<file path="config.mk">
export PLATFORM = asap7
export DESIGN_NAME = alu_result_buffer
export DESIGN_NICKNAME = d
export VERILOG_FILES = /design/src/rtl/alu_result_buffer.sv
export SDC_FILE = /design/constraint.sdc
export NUM_CORES = 1
export LEC_CHECK = 0
export ABC_AREA = 1
export BUFFER_PORTS_ARGS = -buffer_cell BUFx2_ASAP7_75t_R
export CORE_MARGIN = 2
export CORE_UTILIZATION = 60
export CORNER = WC
export DETAILED_ROUTE_END_ITERATION = 10
export MAX_ROUTING_LAYER = M5
export PLACE_DENSITY = 0.83
export SLEW_MARGIN = 30
export SYNTH_ARGS = -nofsm -noshare
export SYNTH_HDL_FRONTEND = slang
export SYNTH_SLANG_ARGS = --single-unit
</file>
<file path="constraint.sdc">
# times in ps, capacitances in fF
create_clock -name clk -period 705 [get_ports clk]
set_clock_uncertainty 20 [all_clocks]
set_input_delay 105.75 -clock clk [delete_from_list [all_inputs] [get_ports clk]]
set_output_delay 105.75 -clock clk [all_outputs]
set_load 10 [all_outputs]
</file>
<file path="src/rtl/alu_result_buffer.sv">
// rtl/alu_result_buffer.sv - ALU result capture FIFO with status flags and drop counter
module alu_result_buffer #(
    parameter int DEPTH = 4,
    parameter int CW    = 3
) (
    input  logic          clk,
    input  logic          rst,
    input  logic          in_valid,
    output logic          in_ready,
    input  logic [7:0]    res,
    input  logic          carry,
    input  logic [3:0]    ALU_Sel,
    output logic          out_valid,
    input  logic          out_ready,
    output logic [7:0]    out_res,
    output logic          out_carry,
    output logic          out_zero,
    output logic          out_neg,
    output logic [3:0]    out_op,
    output logic          out_op_err,
    output logic [CW-1:0] count,
    output logic [7:0]    drop_cnt
);

    localparam int AW = $clog2(DEPTH);

    typedef struct packed {
        logic [7:0] res;
        logic [3:0] op;
        logic       carry_f;
        logic       zero_f;
        logic       neg_f;
        logic       op_err;
    } entry_t;

    entry_t        mem [DEPTH];
    entry_t        in_entry;
    entry_t        head;
    logic [AW-1:0] wr_ptr;
    logic [AW-1:0] rd_ptr;
    logic          push;
    logic          pop;

    // Handshake status comes only from registered occupancy, so a pop never frees a slot in the same cycle
    always_comb begin
        in_ready  = (count != CW'(DEPTH));
        out_valid = (count != '0);
        push      = in_valid && in_ready;
        pop       = out_valid && out_ready;
    end

    // Flags are frozen at capture time; carry is only meaningful for the add opcode
    always_comb begin
        in_entry.res     = res;
        in_entry.op      = ALU_Sel;
        in_entry.carry_f = (ALU_Sel == 4'b0000) ? carry : 1'b0;
        in_entry.zero_f  = (res == 8'h00);
        in_entry.neg_f   = res[7];
        in_entry.op_err  = (ALU_Sel >= 4'b1010);
    end

    // Storage array, deliberately left out of reset
    always_ff @(posedge clk) begin
        if (push) begin
            mem[wr_ptr] <= in_entry;
        end
    end

    // Pointers, occupancy and the saturating drop counter
    always_ff @(posedge clk) begin
        if (rst) begin
            wr_ptr   <= '0;
            rd_ptr   <= '0;
            count    <= '0;
            drop_cnt <= 8'h00;
        end else begin
            if (push) begin
                wr_ptr <= wr_ptr + 1'b1;
            end
            if (pop) begin
                rd_ptr <= rd_ptr + 1'b1;
            end
            case ({push, pop})
                2'b10:   count <= count + 1'b1;
                2'b01:   count <= count - 1'b1;
                default: count <= count;
            endcase
            if (in_valid && !in_ready && (drop_cnt != 8'hFF)) begin
                drop_cnt <= drop_cnt + 1'b1;
            end
        end
    end

    // First-word fall-through view of the head, zeroed while empty
    always_comb begin
        head       = mem[rd_ptr];
        out_res    = out_valid ? head.res     : 8'h00;
        out_op     = out_valid ? head.op      : 4'h0;
        out_carry  = out_valid ? head.carry_f : 1'b0;
        out_zero   = out_valid ? head.zero_f  : 1'b0;
        out_neg    = out_valid ? head.neg_f   : 1'b0;
        out_op_err = out_valid ? head.op_err  : 1'b0;
    end

    // Handshake inputs must never be unknown outside reset
    a_in_valid_known: assert property (@(posedge clk) disable iff (rst) !$isunknown(in_valid));
    a_out_ready_known: assert property (@(posedge clk) disable iff (rst) !$isunknown(out_ready));

endmodule

</file>
==> flow_metrics.py, run 1 <==
metrics = {
    "status": {
        "status": "completed",
    },
    "setup_path": {
        "crit_slowest_cell": "DFFHQNx1",
        "regToRegSetupSlack_ps": 162,
        "path_cells": "INVx11 -> NOR2x1 -> BUFx5 -> AOI21x1 -> BUFx2",
        "cpPeakStageDelay_ps": 144,
        "cp.required_ps": 579,
        "critPathCaptureType": "output pin",
        "cp_top_family": "buffers and inverters",
        "cp_max_fo": 9,
        "cp-start-kind": "register",
        "crit_arrival_ps": 524,
        "crit_buf_inv": 3,
        "path_class": "register to output pin",
    },
    "floorplan": {
        "ios": 46,
        "chipHeight_um": 13.71,
        "die_w_um": 13.71,
        "core_um2": 90.83,
        "fp-row-count": 35,
        "die-area_um2": 188.0,
        "start_util": 0.6231,
    },
    "clocking": {
        "postCtsSetupRepairBufs": 0,
        "h-tree-depth": 3,
        "cts_hold_buf": 0,
        "cts_root_buf": "BUFx2",
        "clkSinkCount": 77,
        "insertion_delay_ps": 99,
        "cts_tree": "done",
        "numCtsBuffers": 9,
        "cts_resized": 0,
        "cts_buffer_depth": 2,
        "clk_pin_slew_ps": 64,
    },
    "timing": {
        "slew_viol_final": 0,
        "timing_hold_violations_final": 0,
        "fin_crit_sh": 0.9215,
        "hold_ws_ps": 14.87,
        "rsz0062_at_grt": "false",
        "slew_headroom": 0.3377,
        "setup_viol": 0,
        "setup_tns_ps": 0,
        "tightest_slew_ps": 211.9,
        "min_period_ps": 649.7,
        "fmax_mhz": 1539,
    },
    "logic_synthesis": {
        "yosys_warnings": 1,
        "synthArstFlopShare": 0,
        "seq_area_frac_synth": 0.3967,
        "synth_area_um2": 56.60,
        "ys_ff_latch": 77,
        "avgSynthCellArea_um2": 0.1252,
        "synth_nets": 469,
        "synth_ff_type": "DFFHQNx1",
        "syn_inst": 452,
        "ys_types": 24,
    },
    "cells_and_area": {
        "post-route-util": 0.6896,
        "syn2layout_area_growth_pct": 10.66,
        "final_cell_mix": "NAND2x1 (79), DFFHQNx1 (77), INVx1 (71)",
        "nets": 508,
        "drive_gt1_frac": 0.1653,
        "final_common_cell": "NAND2x1",
        "antenna_cells": 0,
        "stdcell_count": 566,
    },
    "route": {
        "ant_nets": 0,
        "drtIter0Drc": 75,
        "num_vias": 3747,
        "routed_wl_um": 1008,
        "routed_via_density": 6.620,
        "first_pass_iters": 2,
        "drc": 0,
        "wire_per_inst_um": 1.781,
    },
    "run": {
        "drv_cap": 0,
    },
    "global_routing": {
        "grt_first_pass_wirelength_um": 1691,
        "gr-total-overflow": 0,
        "grt_pass1_vias": 3651,
        "grt_max_degree": 31,
        "grt_use_total": 0.08668,
    },
    "placed_design": {
        "dpl.cell_count": 550,
        "dp_hpwl_um": 734.4,
        "finalWeightedCongestion": 0.5865,
        "port-buffer-count": 45,
    },
    "power_and_ir_drop": {
        "p_per_area_nw_per_um2": 6653,
        "peakVddDrop_mv": 2.951,
        "p_leak_uw": 0.7368,
    },
    "worst_hold_path": {
        "hold_path.class": "primary input to register",
    },
}
==> tightest hold or removal path: cells and delay by family <==
kind,cells,cell delay (ps)
compound gates,1,13
buf+inv,1,28
simple gates,1,20
==> layout make-up <==
| class | count | area [um^2] |
|---|---|---|
| sequential | 77 | 22.45 |
| inverter | 72 | 3.295 |
| timing repair buffer | 51 | 3.805 |
| multi-input combinational | 280 | 28.47 |
| tap | 70 | 2.041 |
| clock buffer | 15 | 2.493 |
| clock inverter | 1 | 0.07290 |
| fill | 483 | 28.20 |
==> stage by stage <==
step | worst slack (ps) | area, um^2 | power, uW
after floorplan | 171.1 | 56.60 | 303.9
after global placement | 181.2 | 60.07 | 328.1
after detailed placement | 173.4 | 60.07 | 330.8
after CTS | 54.22 | 62.64 | 418.3
after global routing | 30.56 | 62.64 | 430.2
final | 55.31 | 62.64 | 416.7
==> synth_stat cells, types with 5 or more instances <==
master    number  share of area
INVx1         71          0.055
OAI21x1       65           0.13
OR3x1          5         0.0077
NAND2x1       79           0.12
AOI21x1       28          0.058
XOR2x2         7          0.020
AO21x1        61          0.094
NOR2x1        13          0.020
DFFHQNx1      77           0.40
BUFx2         15          0.019
AND3x1         5         0.0077
==> state kept, by name, summed over array words and instances (netlist names), named ones only <==
name / count
mem: 60
drop_cnt: 8
count: 3
rd_ptr: 2
wr_ptr: 2
==> cell families after synthesis <==
family,count (synthesis),share of synthesized area
AND/OR/NAND/NOR,118,0.1955
AO/OA/AOI/OAI,155,0.2877
flip-flops,77,0.3967
buffers and inverters,95,0.1002
XOR/XNOR,7,0.01984
==> power breakdown <==
part           internal, uW  switching (uW)
clock                  55.2            36.0
combinational          55.0             111
sequential              142            16.9
total                   252             164
==> final timing paths <==
check	from	endpoint	cells past startpoint
setup reg to reg	count[2]$_SDFFE_PP0P_	mem[2][8]$_DFFE_PP_	5
setup / recovery	count[2]$_SDFFE_PP0P_	out_zero	5
hold / removal	res[5]	mem[1][13]$_DFFE_PP_	3
hold reg to reg	mem[3][7]$_DFFE_PP_	mem[3][7]$_DFFE_PP_	1
==> layer usage <==
layer / track usage / wire, um
M2: 0.1464 / 380
M3: 0.1317 / 508
M4: 0.02225 / 79
M5: 0.02361 / 40
M6: - / 0
M7: - / 0
No activity file was read; power rests on OpenSTA's default activity.
==> inputs of run 2 (changes only) <==
- CORE_MARGIN: 2 -> default
==> run 2 against run 1 <==
Effect of this change: via count shrank 2.3%; sequential power barely moved; maximum frequency is 1.8% lower; sequential share of layout area is 0.28 points higher; hold slack got worse by 0.55 ps; count of clock-buffer cells in the layout shrank 2; combinational power is essentially flat; largest cell class unchanged.
==> flow_metrics.py, run 2 (synthesis results as in run 1) <==
metrics = {
    "power_and_ir_drop": {
        "power_uw": 390.6,
        "p_per_area_nw_per_um2": 6284,
        "p_leak_uw": 0.7262,
        "peakVddDrop_mv": 2.571,
    },
    "clocking": {
        "clk_pin_slew_ps": 67,
        "cts_tree": "done",
        "cts_hold_buf": 0,
        "postCtsSetupRepairBufs": 0,
        "cts_resized": 0,
        "cts_root_buf": "BUFx2",
        "numCtsBuffers": 9,
        "h-tree-depth": 3,
        "cts_buffer_depth": 2,
        "clkSinkCount": 77,
        "insertion_delay_ps": 101,
    },
    "setup_path": {
        "cp-startpoint": "count[2]$_SDFFE_PP0P_",
        "timing.rr.start": "count[0]$_SDFFE_PP0P_",
        "cp-start-kind": "register",
        "cp_top_family": "buffers and inverters",
        "crit_top_cell": "BUFx2",
        "cpPeakStageDelay_ps": 143,
        "r2r-end": "mem[0][4]$_DFFE_PP_",
        "path_class": "register to output pin",
        "crit_buf_inv": 3,
        "regToRegSetupSlack_ps": 199,
        "reg2reg_depth": 6,
        "cp.required_ps": 579,
        "crit_slowest_cell": "DFFHQNx1",
        "crit_arrival_ps": 536,
        "worstSetupEndpoint": "out_neg",
        "path_cells": "INVx11 -> NOR2x1 -> BUFx2 -> AOI21x1 -> BUFx2",
        "critPathCaptureType": "output pin",
        "crit_cells": 5,
        "cp_max_fo": 9,
    },
    "cells_and_area": {
        "final_common_cell": "NAND2x1",
        "antenna_cells": 0,
        "largest_reg_flops": 60,
        "final_cell_mix": "NAND2x1 (79), DFFHQNx1 (77), INVx1 (71)",
        "top_register": "mem",
        "drive_gt1_frac": 0.1687,
        "fillers": 492,
        "nets": 510,
        "largestRegisters": "mem (60), drop_cnt (8), count (3)",
        "syn2layout_area_growth_pct": 9.814,
    },
    "timing": {
        "rsz0062_at_grt": "false",
        "min_period_ps": 661.3,
        "fin_crit_sh": 0.9380,
        "fmax_mhz": 1512,
        "timing_hold_violations_final": 0,
        "tightest_slew_ps": 211.1,
        "slew_headroom": 0.3403,
        "hold_ws_ps": 14.31,
        "slew_viol_final": 0,
        "setup_tns_ps": 0,
        "setup_viol": 0,
    },
    "floorplan": {
        "die-area_um2": 137.2,
        "chipHeight_um": 11.71,
        "fp-row-count": 35,
        "start_util": 0.6196,
        "die_w_um": 11.71,
        "core_um2": 91.34,
        "ios": 46,
    },
    "route": {
        "drc": 0,
        "first_pass_iters": 4,
        "routed_wl_um": 898,
        "ant_nets": 0,
        "drtIter0Drc": 100,
        "num_vias": 3660,
        "routed_via_density": 6.444,
        "wire_per_inst_um": 1.581,
    },
    "run": {
        "drv_cap": 0,
    },
    "global_routing": {
        "grt_first_pass_wirelength_um": 1532,
        "grt_use_total": 0.1103,
        "grt_max_degree": 31,
        "gr-total-overflow": 0,
        "grt_pass1_vias": 3561,
    },
    "status": {
        "status": "completed",
    },
    "placed_design": {
        "dp_hpwl_um": 668.2,
        "port-buffer-count": 45,
        "finalWeightedCongestion": 0.5470,
    },
    "worst_hold_path": {
        "hold_path.class": "primary input to register",
    },
}
-- run 2: changes by cell type in the layout (fill, tap and decap cells not counted) --
cell / delta
INVx3: +1
BUFx6f: +1
BUFx5: -1
INVx6: +1
BUFx4f: +1
BUFx2: +2
BUFx3: -1
BUFx24: -2
-- run 2: worst min path at each step --
stage,from,endpoint,slack [ps],cells after the start
3_5_place_dp,mem[3][1]$_DFFE_PP_,mem[3][1]$_DFFE_PP_,56,1
4_1_cts,res[5],mem[3][13]$_DFFE_PP_,13,3
3_3_place_gp,mem[3][8]$_DFFE_PP_,mem[3][8]$_DFFE_PP_,55,1
6_report,res[0],mem[3][8]$_DFFE_PP_,14,3
2_1_floorplan,mem[3][10]$_DFFE_PP_,mem[3][10]$_DFFE_PP_,53,1
5_1_grt,res[5],mem[1][13]$_DFFE_PP_,8,3
-- run 2: metal layers --
metal,vias up,wire length (um),share of wire,GRT usage
M7,-,0,0,-
M6,0,0,0,-
M5,0,32,0.036,0.02921
M4,32,71,0.079,0.01999
M3,152,439,0.49,0.1687
M2,1949,354,0.39,0.1947
M1,1527,-,-,-
-- run 2: power by group --
| group | switching (uW) | internal (uW) |
|---|---|---|
| Clock | 36.5 | 31.7 |
| Combinational | 109 | 54.1 |
| Sequential | 16.5 | 142 |
-- run 2: final cells by class --
class | count | area, um^2 | share of cell area
timing repair buffer | 53 | 4.097 | 0.06592
sequential | 77 | 22.45 | 0.3612
inverter | 72 | 3.295 | 0.05301
clock buffer | 13 | 1.531 | 0.02463
multi-input combinational | 280 | 28.47 | 0.4581
clock inverter | 3 | 0.2624 | 0.004222
tap | 70 | 2.041 | 0.03284
-- run 2: through the flow --
step	util	instances	instance area, um^2	setup WS, ps
floorplan	-	452	56.60	171.1
global placement	0.6570	550	60.01	163.5
finish	0.6804	568	62.15	43.72
detailed placement	0.6608	552	60.36	156.8
CTS	0.6804	568	62.15	40.01
global route	0.6804	568	62.15	22.27
-- run 2: worst min-delay path: cells and delay by family --
kind,cells,cell delay [ps]
buffers and inverters,1,28
AND/OR/NAND/NOR,1,20
AO/OA/AOI/OAI,1,13
==> inputs of run 3 (changes only) <==
- CORE_MARGIN: default -> 1.2
==> run 3 against run 2 <==
Effect of this change: flip-flop and latch count unchanged; design area about the same; global-route usage down 0.57 points; sequential share of layout area about the same; first-iteration DRC count down 46%; maximum frequency up 2.8%; non-clock buffer count down 2; hold slack worse by 0.33 ps; count of clock-buffer cells in the layout unchanged; via count up 0.19%; worst setup slack better by 18 ps; die area up 6.9%.
==> flow_metrics.py, run 3 (synthesis results as in run 1) <==
metrics = {
    "timing": {
        "rsz0062_at_grt": "false",
        "tightest_slew_ps": 206.5,
        "slew_viol_final": 0,
        "setup_tns_ps": 0,
        "timing_hold_violations_final": 0,
        "slew_headroom": 0.3547,
        "min_period_ps": 643.1,
        "fin_crit_sh": 0.9123,
        "setup_viol": 0,
        "fmax_mhz": 1555,
    },
    "cells_and_area": {
        "syn2layout_area_growth_pct": 9.736,
        "multi_input_area_um2": 28.47,
        "final_common_cell": "NAND2x1",
        "final_cell_mix": "NAND2x1 (79), DFFHQNx1 (77), INVx1 (71)",
        "fillers": 506,
        "antenna_cells": 0,
        "largest_reg_flops": 60,
        "nets": 508,
        "drive_gt1_frac": 0.1653,
        "final_cell_area_um2": 62.11,
        "top_register": "mem",
        "regArea_um2": 22.45,
        "largestRegisters": "mem (60), drop_cnt (8), count (3)",
    },
    "route": {
        "ant_nets": 0,
        "first_pass_iters": 4,
        "wire_per_inst_um": 1.666,
        "num_vias": 3667,
        "routed_wl_um": 943,
        "drtIter0Drc": 54,
        "routed_via_density": 6.479,
        "drc": 0,
    },
    "clocking": {
        "cts_hold_buf": 0,
        "numCtsBuffers": 9,
        "postCtsSetupRepairBufs": 0,
        "cts_buffer_depth": 2,
        "cts_resized": 0,
        "insertion_delay_ps": 99,
        "cts_root_buf": "BUFx2",
        "clk_pin_slew_ps": 65,
        "clkSinkCount": 77,
        "cts_tree": "done",
        "h-tree-depth": 3,
    },
    "placed_design": {
        "dpl-instance-area_um2": 60.04,
        "finalWeightedCongestion": 0.5810,
        "port-buffer-count": 45,
        "dp_hpwl_um": 693.5,
    },
    "floorplan": {
        "start_util": 0.6196,
        "die_w_um": 12.11,
        "fp-row-count": 35,
        "die-area_um2": 146.7,
        "ios": 46,
        "chipHeight_um": 12.11,
        "core_um2": 91.34,
    },
    "global_routing": {
        "grt_pass1_vias": 3603,
        "grt_use_total": 0.1047,
        "grt_first_pass_wirelength_um": 1570,
        "grt_max_degree": 31,
        "gr-total-overflow": 0,
    },
    "setup_path": {
        "crit_slowest_cell": "DFFHQNx1",
        "cp_max_fo": 9,
        "crit_buf_inv": 3,
        "path_cells": "INVx11 -> NOR2x1 -> BUFx3 -> AOI21x1 -> BUFx2",
        "crit_arrival_ps": 517,
        "critPathCaptureType": "output pin",
        "cp-start-kind": "register",
        "cp.required_ps": 579,
        "cpPeakStageDelay_ps": 142,
        "cp_top_family": "buffers and inverters",
        "path_class": "register to output pin",
    },
    "power_and_ir_drop": {
        "clock_power_share": 0.191,
        "peakVddDrop_mv": 2.704,
        "swShare": 0.4080,
        "p_per_area_nw_per_um2": 6443,
        "pwr-share-comb": 0.414,
        "p_leak_uw": 0.7242,
        "p_seq_frac": 0.396,
        "switchingPower_uw": 163.3,
        "p_int_uw": 236.2,
    },
    "run": {
        "drv_cap": 0,
    },
    "worst_hold_path": {
        "hold_path.class": "primary input to register",
    },
    "status": {
        "status": "completed",
    },
}
-- run 3: worst paths after layout --
path,from,endpoint,slack [ps],cells after the start
hold reg to reg,mem[3][8]$_DFFE_PP_,mem[3][8]$_DFFE_PP_,54,1
setup / recovery,count[2]$_SDFFE_PP0P_,out_res[7],62,5
setup reg to reg,count[2]$_SDFFE_PP0P_,mem[2][2]$_DFFE_PP_,172,5
hold / removal,res[6],mem[3][14]$_DFFE_PP_,14,3
-- run 3: tightest hold or removal path, cell delays in order --
cell	delay, ps
BUFx2	28
NAND2x1	20
OAI21x1	13
-- run 3: per-layer routing --
layer	vias up	wire (um)	global-route usage
M3	139	473	0.1703
M1	1523	-	-
M4	35	58	0.01910
M2	1970	375	0.1738
M7	-	0	-
M6	0	0	-
M5	0	35	0.02606
-- run 3: area by class of cell --
type	instances	area share
multi-input cells	280	0.4585
flip-flops and latches	77	0.3615
repair buffers	51	0.06080
inverters	72	0.05305
well taps	70	0.03286
clock buffers	13	0.02981
clock inverters	3	0.003521
-- run 3: power groups by stage --
stage / sequential [uW] / clock [uW] / combinational (uW)
floorplan: 161 / 0 / 143
global placement: 163 / 0 / 164
detailed placement: 163 / 0 / 166
CTS: 159 / 76.5 / 167
global route: 160 / 79.5 / 173
finish: 158 / 76.2 / 166
-- run 3: through the flow --
stage | cells | hold WS (ps) | util | total power, uW | setup slack [ps]
2_1_floorplan | 452 | 52.77 | - | 303.9 | 171.1
3_3_place_gp | 550 | 55.46 | 0.6573 | 326.4 | 185.6
3_5_place_dp | 550 | 55.79 | 0.6573 | 329.1 | 175.4
4_1_cts | 566 | 14.62 | 0.6800 | 401.7 | 59.34
5_1_grt | 566 | 9.127 | 0.6800 | 412.5 | 36.30
6_report | 566 | 13.98 | 0.6800 | 400.2 | 61.86
